--- config.mk ---
export PLATFORM = asap7
export DESIGN_NAME = prbs15_burst_controller
export DESIGN_NICKNAME = d
export VERILOG_FILES = /design/src/rtl/prbs15_burst_controller.sv
export SDC_FILE = /design/constraint.sdc
export NUM_CORES = 1
export LEC_CHECK = 0
export ABC_AREA = 1
export BUFFER_PORTS_ARGS = -buffer_cell BUFx2_ASAP7_75t_R
export CAP_MARGIN = 20
export CORE_MARGIN = 3
export CORE_UTILIZATION = 45
export CORNER = BC
export CTS_BUF_LIST = BUFx2_ASAP7_75t_R BUFx4_ASAP7_75t_R BUFx8_ASAP7_75t_R
export DETAILED_ROUTE_END_ITERATION = 12
export PLACE_DENSITY_LB_ADDON = 0.08
export SLEW_MARGIN = 20
export SYNTH_ARGS = -nofsm -noshare
export SYNTH_HDL_FRONTEND = slang
export SYNTH_SLANG_ARGS = --single-unit
--- constraint.sdc ---
# times in ps, capacitances in fF
create_clock -name clock -period 548 [get_ports clock]
set_input_delay 27.4 -clock clock [delete_from_list [all_inputs] [get_ports clock]]
set_output_delay 27.4 -clock clock [all_outputs]
set_load 5 [all_outputs]
--- src/rtl/prbs15_burst_controller.sv ---
// Burst sequencer for a PRBS15 generator: captures seed and length on start,
// issues a one-cycle load, then enables the generator for a counted, pausable, abortable burst.
module prbs15_burst_controller #(
  parameter int CNT_W = 16
) (
  input  logic             clock,
  input  logic             reset,
  input  logic             start,
  input  logic [14:0]      seed,
  input  logic [CNT_W-1:0] burst_len,
  input  logic             pause,
  input  logic             abort,
  output logic             gen_load,
  output logic             gen_enable,
  output logic [14:0]      gen_seed,
  output logic             byte_valid,
  output logic             busy,
  output logic             done,
  output logic             aborted,
  output logic             seed_err,
  output logic [CNT_W-1:0] bytes_sent
);

  typedef enum logic [1:0] {
    ST_IDLE = 2'd0,
    ST_LOAD = 2'd1,
    ST_RUN  = 2'd2
  } state_e;

  localparam logic [CNT_W-1:0] CNT_ZERO = {CNT_W{1'b0}};
  localparam logic [CNT_W-1:0] CNT_ONE  = {{(CNT_W-1){1'b0}}, 1'b1};
  localparam logic [CNT_W-1:0] CNT_MAX  = {CNT_W{1'b1}};

  state_e           state_q, state_d;
  logic [CNT_W-1:0] remaining_q, remaining_d;
  logic [CNT_W-1:0] remaining_dec;
  logic             gen_load_q, gen_load_d;
  logic             gen_enable_q, gen_enable_d;
  logic [14:0]      gen_seed_q, gen_seed_d;
  logic             byte_valid_q, byte_valid_d;
  logic             busy_q, busy_d;
  logic             done_q, done_d;
  logic             aborted_q, aborted_d;
  logic             seed_err_q, seed_err_d;
  logic [CNT_W-1:0] bytes_sent_q, bytes_sent_d;

  // Next-state and next-output computation for the burst sequencer.
  always_comb begin
    state_d      = state_q;
    remaining_d  = remaining_q;
    gen_load_d   = gen_load_q;
    gen_enable_d = gen_enable_q;
    gen_seed_d   = gen_seed_q;
    busy_d       = busy_q;
    done_d       = 1'b0;
    aborted_d    = aborted_q;
    seed_err_d   = seed_err_q;
    // Generator output is registered, so a byte enabled now is valid next cycle.
    byte_valid_d = gen_enable_q;
    if (gen_enable_q && (bytes_sent_q != CNT_MAX)) begin
      bytes_sent_d = bytes_sent_q + CNT_ONE;
    end else begin
      bytes_sent_d = bytes_sent_q;
    end
    if (gen_enable_q && (remaining_q != CNT_ZERO)) begin
      remaining_dec = remaining_q - CNT_ONE;
    end else begin
      remaining_dec = remaining_q;
    end

    case (state_q)
      ST_IDLE: begin
        gen_load_d   = 1'b0;
        gen_enable_d = 1'b0;
        busy_d       = 1'b0;
        if (start) begin
          if (seed == 15'd0) begin
            // An all-zero seed would lock the LFSR; reject without touching the generator.
            seed_err_d = 1'b1;
            aborted_d  = 1'b0;
            done_d     = 1'b1;
          end else if (burst_len == CNT_ZERO) begin
            done_d       = 1'b1;
            seed_err_d   = 1'b0;
            aborted_d    = 1'b0;
            bytes_sent_d = CNT_ZERO;
          end else begin
            gen_seed_d   = seed;
            remaining_d  = burst_len;
            bytes_sent_d = CNT_ZERO;
            seed_err_d   = 1'b0;
            aborted_d    = 1'b0;
            gen_load_d   = 1'b1;
            busy_d       = 1'b1;
            state_d      = ST_LOAD;
          end
        end else begin
          state_d = ST_IDLE;
        end
      end

      ST_LOAD: begin
        if (abort) begin
          gen_load_d   = 1'b0;
          gen_enable_d = 1'b0;
          done_d       = 1'b1;
          aborted_d    = 1'b1;
          busy_d       = 1'b0;
          remaining_d  = CNT_ZERO;
          state_d      = ST_IDLE;
        end else begin
          gen_load_d   = 1'b0;
          gen_enable_d = ~pause;
          state_d      = ST_RUN;
        end
      end

      ST_RUN: begin
        if (abort) begin
          gen_load_d   = 1'b0;
          gen_enable_d = 1'b0;
          done_d       = 1'b1;
          aborted_d    = 1'b1;
          busy_d       = 1'b0;
          remaining_d  = CNT_ZERO;
          state_d      = ST_IDLE;
        end else if (gen_enable_q && (remaining_q == CNT_ONE)) begin
          gen_enable_d = 1'b0;
          done_d       = 1'b1;
          busy_d       = 1'b0;
          remaining_d  = CNT_ZERO;
          state_d      = ST_IDLE;
        end else begin
          remaining_d  = remaining_dec;
          gen_enable_d = ~pause & (remaining_dec != CNT_ZERO);
          state_d      = ST_RUN;
        end
      end

      default: begin
        gen_load_d   = 1'b0;
        gen_enable_d = 1'b0;
        busy_d       = 1'b0;
        remaining_d  = CNT_ZERO;
        state_d      = ST_IDLE;
      end
    endcase
  end

  // State and output registers with synchronous reset.
  always_ff @(posedge clock) begin
    if (reset) begin
      state_q      <= ST_IDLE;
      remaining_q  <= CNT_ZERO;
      gen_load_q   <= 1'b0;
      gen_enable_q <= 1'b0;
      gen_seed_q   <= 15'd0;
      byte_valid_q <= 1'b0;
      busy_q       <= 1'b0;
      done_q       <= 1'b0;
      aborted_q    <= 1'b0;
      seed_err_q   <= 1'b0;
      bytes_sent_q <= CNT_ZERO;
    end else begin
      state_q      <= state_d;
      remaining_q  <= remaining_d;
      gen_load_q   <= gen_load_d;
      gen_enable_q <= gen_enable_d;
      gen_seed_q   <= gen_seed_d;
      byte_valid_q <= byte_valid_d;
      busy_q       <= busy_d;
      done_q       <= done_d;
      aborted_q    <= aborted_d;
      seed_err_q   <= seed_err_d;
      bytes_sent_q <= bytes_sent_d;
    end
  end

  assign gen_load   = gen_load_q;
  assign gen_enable = gen_enable_q;
  assign gen_seed   = gen_seed_q;
  assign byte_valid = byte_valid_q;
  assign busy       = busy_q;
  assign done       = done_q;
  assign aborted    = aborted_q;
  assign seed_err   = seed_err_q;
  assign bytes_sent = bytes_sent_q;

endmodule

# After elaboration in Yosys (flattened, before gate mapping)
# Cells that the tools add are included.
dict set report op_classes {
  addsub 2
  n_reduce_logical 16
  muxes 42
  n_bitwise 4
  n_eq_ne 13
}
# cell count
set op_table {}
lappend op_table {{$mux 16} 11}
lappend op_table {{$pmux 16 s3} 1}
lappend op_table {{$reduce_bool 16->1} 2}
lappend op_table {{$mux 1} 18}
lappend op_table {{$add 16x1->16 const B} 1}
lappend op_table {{$eq 16x1->1 const B} 1}
lappend op_table {{$logic_not 16->1} 1}
lappend op_table {{$ne 16x16->1 const B} 1}
lappend op_table {{$sub 16x1->16 const B} 1}
lappend op_table {{$logic_not 15->1} 1}
lappend op_table {{$mux 2} 6}
lappend op_table {{$ne 2x2->1 const B} 5}
lappend op_table {{$ne 3x3->1 const B} 3}
lappend op_table {{$reduce_and 4->1} 2}
lappend op_table {{$pmux 1 s2} 3}
lappend op_table {{$pmux 1 s3} 2}
lappend op_table {{$pmux 2 s3} 1}
lappend op_table {{$reduce_and 2->1} 3}
lappend op_table {{$logic_and 1x1->1} 3}
lappend op_table {{$not 1->1} 3}
lappend op_table {{$reduce_and 3->1} 1}
lappend op_table {{$eq 2x1->1 const B} 1}
lappend op_table {{$eq 2x2->1 const B} 1}
lappend op_table {{$logic_not 2->1} 1}
lappend op_table {{other kinds (4)} 4}
dict set report totals {
  in_bits 36
  wordCells 88
  reg_bits 56
}

# Longest topological paths before layout
# Gate-level depths: netlist of the first run.
dict set report logic_depth {
  word_depth 8
  mapped_depth 13
  depth_no_buf 12
}

# Worst setup path after synthesis of the first run
# Ideal clock, no wire load.
dict set report synth_path {
  kind {register -> register}
  from {register remaining_q[3]}
  to {register gen_enable_q, in the netlist gen_enable}
  path_stages_with_launch 12
  setup_time_ps 15.4
  slack_ps 299.8
  arrival_ps 232.8
  cell_sequence {DFFHQNx1 > NAND2x2 > NOR2x2 > NAND2x2 > OAI21x1 > INVx3 > NAND2x2 > NAND3x1 > NOR2x1 > NAND2x1 > OAI21x1 > AOI21x1}
}
dict set report synth_between {
  elab_chain_len 8
  word_cells_on_any_way 11
  classes_between {add/sub: 1; eq/ne: 1; mux: 4; bitwise: 1; reduce/logical: 4}
}
# item line
set synth_lines {}
lappend synth_lines {{start: declaration} 35} ;# logic [CNT_W-1:0] remaining_q, remaining_d;
lappend synth_lines {{start signal: assignment} 166} ;# remaining_q <= remaining_d;
lappend synth_lines {{branches (longest 5 deep; another with $sub 16x1->16)} -}
lappend synth_lines {{$mux 1 (*)} 127} ;# end else if (gen_enable_q && (remaining_q == CNT_ONE)) begin
lappend synth_lines {{$mux 1 (*)} 119} ;# if (abort) begin
lappend synth_lines {{$pmux 1 s2 (*)} 71} ;# case (state_q)
lappend synth_lines {{end signal: assignment} 168} ;# gen_enable_q <= gen_enable_d;
lappend synth_lines {{end: declaration} 38} ;# logic gen_enable_q, gen_enable_d;
# Every way passes the cells marked *.
# A chain may end at the register's enable or synchronous reset.

# Final worst setup path of the first run
# Ends and elaborated chain as after synthesis.

==> results of run 1 <==
## cell families after synthesis
kind of cell           after synthesis
flip-flops                          56
AND/OR/NAND/NOR                    171
XOR/XNOR                             8
buffers and inverters               85
AO/OA/AOI/OAI                      117
## power by group
part | switching (mW) | total, mW | leakage (nW) | internal (mW)
Combinational | 0.0686 | 0.117 | 24.5 | 0.0479
Sequential | 0.0126 | 0.177 | 9.09 | 0.165
Clock | 0.0493 | 0.0842 | 0.620 | 0.0350
## repair_timing
action                                 4_1_cts  5_1_grt
endpoints found under the hold margin       32        0
hold buffers                                32        0
resized for setup                            0        0
## metal layers
metal	global-route usage	up-vias
M1	-	1603
M2	0.106	2004
M3	0.0950	165
M4	0.0201	69
M5	0.0234	0
M6	0	0
M7	0	-
## Yosys cell counts
| master | n | area share |
|---|---|---|
| NAND2x2 | 6 | 0.017 |
| INVx3 | 1 | 0.0014 |
| INVx2 | 1 | 0.0011 |
| AOI22x1 | 1 | 0.0028 |
| NOR2x1 | 59 | 0.098 |
| DFFHQNx1 | 56 | 0.31 |
| NOR2x2 | 2 | 0.0056 |
| AOI211x1 | 15 | 0.050 |
| BUFx2 | 14 | 0.019 |
| NAND3x1 | 10 | 0.031 |
| XOR2x2 | 5 | 0.015 |
| BUFx6f | 1 | 0.0028 |
| NAND2x1 | 50 | 0.083 |
| OA21x2 | 23 | 0.045 |
| AND2x2 | 8 | 0.013 |
| BUFx4f | 1 | 0.0022 |
| OR3x1 | 1 | 0.0017 |
| AND3x1 | 13 | 0.022 |
| AO21x1 | 22 | 0.037 |
| OAI21x1 | 21 | 0.047 |
| XNOR2x1 | 2 | 0.0067 |
| AND2x4 | 1 | 0.0028 |
| BUFx3 | 3 | 0.0050 |
| NOR3x1 | 4 | 0.012 |
| AOI21x1 | 35 | 0.078 |
| INVx1 | 64 | 0.053 |
| OR5x1 | 1 | 0.0022 |
| OR4x1 | 11 | 0.021 |
| AND4x1 | 4 | 0.0078 |
| XNOR2x2 | 1 | 0.0031 |
| OR2x2 | 1 | 0.0017 |
## sequential cells by signal, indices dropped and copies added, names as in the netlist, 2 cells and up
signal	cells
state_q	2
gen_seed	15
remaining_q	16
bytes_sent	16
## worst min path at each step
stage	depth (start not counted)	start	to
2_1_floorplan	2	burst_len[9]	remaining_q[9]
3_3_place_gp	1	bytes_sent[3]	bytes_sent[3]
3_5_place_dp	1	bytes_sent[3]	bytes_sent[3]
4_1_cts	3	pause	gen_enable
5_1_grt	3	pause	gen_enable
6_report	3	pause	gen_enable
## per-stage QoR
step | util | hold slack, ps | instances | power, mW
finish | 0.545 | 2.56 | 609 | 0.378
CTS | 0.545 | 0.816 | 609 | 0.381
floorplan | - | 31.1 | 437 | 0.276
global placement | 0.517 | 36.2 | 569 | 0.295
global route | 0.545 | 0.103 | 609 | 0.391
detailed placement | 0.517 | 36.5 | 569 | 0.296
## tightest hold or removal path: stages
cell     delay, ps
BUFx2           12
OR4x1           13
AOI21x1          7
## final cells by class
type                    count  area (sq um)
inverters                  66          2.93
clock buffers               8         0.831
flip-flops and latches     56          16.3
well taps                  78          2.27
fillers                   643          51.5
repair buffers            105          7.65
multi-input cells         296          31.6
==> impl_results.md, run 1 <==
- Outcome: finished clean
- Worst Setup Start Kind: register
- Placed inst area: 58.5 sq um
- Fin nets: 566
- Die height: 16.8 um
- CTS root buf: BUFx4
- Register bit count reported by yosys: 56
- Setup violations, final: 0
- Share of cells above drive strength 1: 0.305
- RSZ-0062 raised after global routing: false
- GRT Total Usage: 0.0502
- Tmin final: 303 ps
- WP data arrival: 342 ps
- Max-slew violations: 0
- ANT nets after route: 0
- Critical path's top delay family: simple AND/OR/NAND/NOR gates
- Top Ports: 74
- Required time of the critical path: 587 ps
- Syn_area_per_cell: 0.120 sq um
- Warnings from Yosys: 1
- Worst setup endpoint: gen_enable
- XOR/XNOR Fraction of Synth Area: 0.0250
- Buf/Inv on CP: 1
- Largest net degree at the start of global routing: 37
- Postcts setup bufs: 0
- Final Hold Viols: 0
- Place WS: 245 ps
- Register area share after synthesis: 0.311
- Post-Syn Area: 52.4 sq um
- H-tree depth: 2
- DRT Wirelength: 1170 um
- Reg2reg path depth: 11
- Flop-to-flop setup slack: 245 ps
- Cts bufs inserted: 5
- Initial Utilization: 0.463
- Clock Skew: 3.01 ps
- Most common cell after layout, fill and taps aside: BUFx2
- DIE WIDTH: 16.8 um
- MaxCap Viol Count: 0
- Die area: 282 sq um
- Slew HR: 0.340
- Syn nets: 473
- Simple-gate share of the synthesized area: 0.319
- HP Class: input port to register
- WP depth: 11
- Most used cell, CP: OAI21x1
- Pleak: 34.2 nW
- Post-synthesis compound-gate area fraction: 0.259
- Vias in the first global route: 3,635
- Latest clock arrival within the worst-skew pair: 46 ps
- Worst-Margin Slew: 211 ps
- Final HPWL DP: 940 um
- Combinational family with the most area after synthesis: simple AND/OR/NAND/NOR gates
- Post-Synthesis Cells: 437
- Routed wl M3: 533 um
- CTS max path bufs: 2
- Pwr/cell area: 6130 mW/mm^2
- Wire length of the first global-routing pass: 1830 um
- CP Cell Sequence: NAND2x2 > NOR2x2 > NAND2x2 > OAI21x1 > INVx3 > OAI21x1 > NAND3x1 > NOR2x1 > NAND2x1 > OAI21x1 > AOI21x1
- Vias per inst: 6.31
- CTS tree: done
- Worst Setup Path Type: register to register
- Worst R2R Start: remaining_q[3]
- Adder-cell share of the synthesized area: 0
- Gr ovfl total: 0
- Peak VDD IR: 3.43 mV
- 1st-iter DRT viols: 63
- # rows: 39
- Ratio of final minimum period to clock period: 0.553
- Core area: 113 sq um
- N_diodes: 0
- Drc violations: 0
- DR WL/cell: 1.92 um
- Yosys cell types: 31
- DRT Pass-1 Iters: 2
- Commonest non-fill, non-tap cells in the layout: BUFx2, INVx1, NOR2x1
- Routed length on M4: 86 um
- PortBufs: 73
- M2 wire length: 465 um
- Final instance area: 61.7 sq um
- Critical Path Max Stage Delay: 59 ps
- GPL Wtd Cong: 0.545
- CP max stage cell: DFFHQNx1
- TNS Setup: 0 ps
- Vias: 3,841
- CP Max Fanout: 19
- Critical path startpoint: remaining_q[3]
- Highest routed layer: M5
- Clock sink total: 56
- Clock transition at path regs: 22 ps
- Setup crit end kind: register
- Final WS setup: 245 ps
- Layout area overhead: 17.6%
- Worst R2R End: gen_enable
- Fmax: 3.30 GHz
No activity file was read; power rests on OpenSTA's default activity.
==> inputs of run 2 (changes only) <==
==> constraint.sdc (replaced) <==
# times in ps, capacitances in fF
create_clock -name clock -period 260 [get_ports clock]
set_input_delay 13 -clock clock [delete_from_list [all_inputs] [get_ports clock]]
set_output_delay 13 -clock clock [all_outputs]
set_load 5 [all_outputs]
==> impl_results.md, run 2 (synthesis results as in run 1) <==
- Tmin final: 248 ps (-54.6 ps)
- Vias in the first global route: 3,953 (+8.7%)
- # rows: 39 (unchanged)
- CP Max Fanout: 11 (-8)
- Latest clock arrival within the worst-skew pair: 46 ps (about the same)
- H-tree depth: 2 (unchanged)
- Initial Utilization: 0.463 (unchanged)
- TNS Setup: 0 ps (unchanged)
- MaxCap Viol Count: 0 (unchanged)
- DRT Wirelength: 1200 um (+2.2%)
- Clock Skew: 4.61 ps (+1.59 ps)
- Fin nets: 624 (+10%)
- Worst Setup Start Kind: register
- PortBufs: 73 (unchanged)
- DRT Pass-1 Iters: 2 (unchanged)
- Layout area overhead: 26.4%
- Outcome: finished clean
- Combinational fraction of design power: 0.344 (+0.036)
- GRT Total Usage: 0.0513 (+0.00117)
- Core area: 113 sq um (unchanged)
- Cts bufs inserted: 5 (unchanged)
- Int Power: 0.523 mW (+110%)
- Share of cells above drive strength 1: 0.374 (+0.0684)
- HP Class: input port to register
- Peak VDD IR: 6.24 mV (+82%)
- Slew HR: 0.715 (+0.376)
- Pleak: 38.3 nW (+12%)
- RSZ-0062 raised after global routing: false
- Wire length of the first global-routing pass: 1910 um (+4.1%)
- Pwr/cell area: 12,200 mW/mm^2 (+99%)
- Total power: 0.811 mW (+110%)
- Required time of the critical path: 299 ps (-288 ps)
- Top Ports: 74 (unchanged)
- Final HPWL DP: 964 um (+2.5%)
- Clock share of power: 0.208 (-0.015)
- Min-Delay Path Depth: 4 (+1)
- Final Hold Viols: 0 (unchanged)
- Clock sink total: 56 (unchanged)
- N_diodes: 0 (unchanged)
- Max-slew violations: 0 (unchanged)
- P_sw: 0.288 mW (+120%)
- Switch share: 0.355 (+0.0100)
- Vias per inst: 6.03 (-4.4%)
- Register area: 16.3 sq um (unchanged)
- GPL Wtd Cong: 0.528 (-3.1%)
- Ratio of final minimum period to clock period: 0.955 (+0.402)
- Worst Setup Path Type: register to register
- Most common cell after layout, fill and taps aside: BUFx2
- Commonest non-fill, non-tap cells in the layout: BUFx2, INVx1, NOR2x1
- Setup violations, final: 0 (unchanged)
- Final Non-Filler Cells: 667 (+9.5%)
- Die area: 282 sq um (unchanged)
- Setup crit end kind: register
- Die height: 16.8 um (unchanged)
- Sequential share of power: 0.448 (-0.021)
- 1st-iter DRT viols: 25 (-60%)
- # fillers: 650 (+1.1%)
- Vias: 4,023 (+4.7%)
- Worst-Margin Slew: 91.1 ps (-120 ps)
- Reg2reg path depth: 13 (+2)
- DR WL/cell: 1.80 um (-6.7%)
- Drc violations: 0 (unchanged)
- Fmax: 4.03 GHz (+22%)
- Clock transition at path regs: 25 ps (+3 ps)
- Placed Cells: 589 (+3.5%)
- Multi-input gate area: 31.6 sq um (unchanged)
- DIE WIDTH: 16.8 um (unchanged)
- CTS root buf: BUFx4
- Gr ovfl total: 0 (unchanged)
- Final Util: 0.586 (+0.0407)
- WP data arrival: 287 ps (-55 ps)
- CTS tree: done
- CTS max path bufs: 2 (unchanged)
- ANT nets after route: 0 (unchanged)
- Largest net degree at the start of global routing: 36 (-2.7%)
==> run 2: cell type report <==
class,count,area share
multi-input cells,296,0.477
flip-flops and latches,56,0.246
repair buffers,163,0.186
inverters,66,0.0442
well taps,78,0.0343
clock buffers,6,0.00880
clock inverters,2,0.00286
==> run 2: stage by stage <==
stage / cell area, sq um / hold WS [ps] / worst slack (ps)
floorplan: 52.4 / 16.7 / 11.8
global placement: 60.4 / 31.2 / 23.8
detailed placement: 60.4 / 31.3 / 21.3
CTS: 66.2 / 3.61 / 10.6
global route: 66.3 / 3.36 / 1.51
finish: 66.3 / 5.07 / 11.7
==> run 2: power groups by stage <==
stage / clock network, mW / registers (mW) / logic (mW)
floorplan: 0 / 0.378 / 0.204
global placement: 0 / 0.376 / 0.257
detailed placement: 0 / 0.377 / 0.257
global route: 0.180 / 0.365 / 0.293
CTS: 0.173 / 0.364 / 0.281
finish: 0.169 / 0.364 / 0.279
==> run 2: final timing paths <==
kind | startpoint | end | slack, ps
worst min register to register | bytes_sent[15] | bytes_sent[15] | 37
worst min-delay path | seed[7] | gen_seed[7] | 5
worst max-delay path | remaining_q[2] | gen_enable | 12
worst max register to register | remaining_q[2] | gen_enable | 12
==> run 2: worst max-delay path, cell delays in order, from the launching register on <==
cell and delay, ps:
DFFHQNx1 49, NAND2x2 21, NOR2x2 20, NAND2x2 14
OAI21x1 17, BUFx4f 26, AOI21x1 13, NOR2x1 13
NAND2x1 12, NOR2x1 9, NAND2x1 11, OAI21x1 8
AOI21x1 9, BUFx2 13
==> run 2: timing repair <==
action | 4_1_cts | 5_1_grt
hold buffers | 70 | 0
resized for setup | 0 | 1
endpoints found under the hold margin | 35 | 0
setup endpoints to repair | 0 | 1
setup buffers | 0 | 0
==> run 2: metal layers <==
metal	global-route usage	routed length, um	vias to the layer above
M1	-	-	1717
M2	0.110	472	2084
M3	0.100	556	149
M4	0.0146	75	71
M5	0.0247	94	2
M6	0	0	0
M7	0	0	-
==> inputs of run 3 (changes only) <==
--- a/config.mk
+++ b/config.mk
@@ -9,7 +9,7 @@
 export BUFFER_PORTS_ARGS = -buffer_cell BUFx2_ASAP7_75t_R
 export CAP_MARGIN = 20
 export CORE_MARGIN = 3
-export CORE_UTILIZATION = 45
+export CORE_UTILIZATION = 44
 export CORNER = BC
 export CTS_BUF_LIST = BUFx2_ASAP7_75t_R BUFx4_ASAP7_75t_R BUFx8_ASAP7_75t_R
 export DETAILED_ROUTE_END_ITERATION = 12
==> constraint.sdc (replaced) <==
# times in ps, capacitances in fF
create_clock -name clock -period 203 [get_ports clock]
set_input_delay 10.15 -clock clock [delete_from_list [all_inputs] [get_ports clock]]
set_output_delay 10.15 -clock clock [all_outputs]
set_load 5 [all_outputs]
==> impl_results.md, run 3 (synthesis results as in run 1) <==
- Outcome: complete, but fails checks
- Failing checks: setup timing
- CP Cell Sequence: NAND2x1 > NOR2x1 > NAND2x1 > OAI21x1 > BUFx3 > XOR2x2 > NAND2x1 > NOR2x1 > NAND2x1 > OAI21x1 > AOI21x1
- Switch share: 0.345 (-0.0104)
- Most used cell, CP: NAND2x1
- Clock Skew: 3.88 ps (-0.728 ps)
- RSZ-0062 raised after global routing: true
- Sequential share of power: 0.425 (-0.023)
- GPL Wtd Cong: 0.532 (+0.68%)
- Tmin final: 215 ps (-33.1 ps)
- Clock transition at path regs: 23 ps (-2 ps)
- Int Power: 0.718 mW (+37%)
- Final HPWL DP: 1020 um (+5.7%)
- Clock sink total: 56 (unchanged)
- Cts bufs inserted: 5 (unchanged)
- Worst Setup Start Kind: register
- N_diodes: 0 (unchanged)
- DR WL/cell: 1.77 um (-1.3%)
- Wire length of the first global-routing pass: 2010 um (+5.6%)
- Required time of the critical path: 240 ps (-59 ps)
- Die area: 286 sq um (+1.5%)
- Buf/Inv on CP: 1 (-1)
- Die height: 16.9 um (+0.73%)
- Fin nets: 681 (+9.1%)
- P_sw: 0.378 mW (+31%)
- Gr ovfl total: 0 (unchanged)
- Critical path's top delay family: simple AND/OR/NAND/NOR gates
- Fmax: 4.65 GHz (+15%)
- Critical Path Max Stage Delay: 44 ps (-5 ps)
- Vias in the first global route: 4,164 (+5.3%)
- Slew HR: 0.827 (+0.111)
- Pleak: 45.6 nW (+19%)
- Drc violations: 0 (unchanged)
- Flop-to-flop setup slack: -12 ps (-24 ps)
- WHS: 3.28 ps (-1.79 ps)
- Final instance area: 72.0 sq um (+8.7%)
- Most common cell after layout, fill and taps aside: BUFx2
- Initial Utilization: 0.459 (-0.00461)
- Worst-Margin Slew: 55.5 ps (-35.6 ps)
- ANT nets after route: 0 (unchanged)
- 1st-iter DRT viols: 52 (+110%)
- # fillers: 650 (unchanged)
- Placed inst area: 65.8 sq um (+9.0%)
- DIE WIDTH: 16.9 um (+0.73%)
- MaxCap Viol Count: 0 (unchanged)
- H-tree depth: 2 (unchanged)
- Setup violations, final: 9 (+9)
- DRT Wirelength: 1280 um (+7.2%)
- Top Ports: 74 (unchanged)
- Latest clock arrival within the worst-skew pair: 46 ps (about the same)
- Pwr/cell area: 15,200 mW/mm^2 (+24%)
- Core area: 114 sq um (+1.0%)
- Setup crit end kind: register
- DRT Pass-1 Iters: 3 (+1)
- GRT Total Usage: 0.0540 (+0.00267)
- Peak VDD IR: 7.21 mV (+16%)
- HP Class: input port to register
- CP max stage cell: DFFHQNx1
- Clock share of power: 0.196 (-0.012)
- Largest net degree at the start of global routing: 31 (-14%)
- Commonest non-fill, non-tap cells in the layout: BUFx2, BUFx3, INVx1
- Total power: 1.10 mW (+35%)
- Final Non-Filler Cells: 724 (+8.5%)
- Ratio of final minimum period to clock period: 1.06 (+0.105)
- CP Max Fanout: 6 (-5)
- Final WS setup: -12.3 ps (-23.9 ps)
- CTS max path bufs: 2 (unchanged)
- Vias: 4,228 (+5.1%)
- WP data arrival: 252 ps (-35 ps)
- Layout area overhead: 37.4%
- Combinational fraction of design power: 0.379 (+0.035)
- # rows: 39 (unchanged)
- Vias per inst: 5.84 (-3.2%)
- Worst Setup Path Type: register to register
- Share of cells above drive strength 1: 0.450 (+0.0769)
- CTS root buf: BUFx4
- PortBufs: 73 (unchanged)
- Placed Cells: 644 (+9.3%)
- Max-slew violations: 0 (unchanged)
- Final Hold Viols: 0 (unchanged)
- CTS tree: done
==> run 3: cell count changes in the layout (fill, tap and decap cells not counted), sizes merged <==
cell | previous run | this run
BUF | 169 | 227
INV | 68 | 67
==> run 3: worst min-delay path, stage by stage <==
cell    delay [ps]
BUFx2           10
BUFx2           13
BUFx2           12
OA21x2          16
==> run 3: metal layers <==
layer  GRT usage  wire length (um)  up-vias
M2         0.118               531     2218
M3         0.106               589      145
M5        0.0121                34        0
M7             0                 0        -
M1             -                 -     1831
M6             0                 0        0
M4        0.0257               128       34
==> run 3: power groups by stage <==
stage                     logic, mW  registers (mW)  clock network (mW)
after floorplan               0.263           0.485                   0
after global placement        0.381           0.483                   0
after detailed placement      0.382           0.483                   0
after CTS                     0.413           0.466               0.220
after global routing          0.435           0.468               0.229
final                         0.415           0.466               0.215
==> run 3: through the flow <==
stage	TNS [ps]	worst slack, ps	util
2_1_floorplan	-425	-40.4	-
3_3_place_gp	-75.6	-11.7	0.576
3_5_place_dp	-112	-14.6	0.576
4_1_cts	-14.8	-7.56	0.626
5_1_grt	-139	-19.9	0.630
6_report	-44.8	-12.3	0.630
==> run 3: worst paths after layout <==
kind,from,to,cells past startpoint
hold / removal,seed[4],gen_seed[4],4
setup / recovery,remaining_q[11],gen_enable,11
setup reg to reg,remaining_q[11],gen_enable,11
hold reg to reg,bytes_sent[15],bytes_sent[15],1
==> run 3: layout make-up <==
type                    count  area, sq um  area share
repair buffers            220         17.6       0.244
multi-input cells         296         32.0       0.444
well taps                  78         2.27      0.0316
flip-flops and latches     56         16.4       0.228
clock inverters             1        0.102     0.00142
clock buffers               7        0.656     0.00911
inverters                  66         3.00      0.0417
==> run 3: timing repair <==
action | in CTS | in global routing
hold buffers | 68 | 0
gates resized for setup | 0 | 4
hold endpoints to repair | 35 | 0
setup buffers | 1 | 2
pin swaps | 1 | 8
setup endpoints to repair | 13 | 16
cloned | 0 | 1
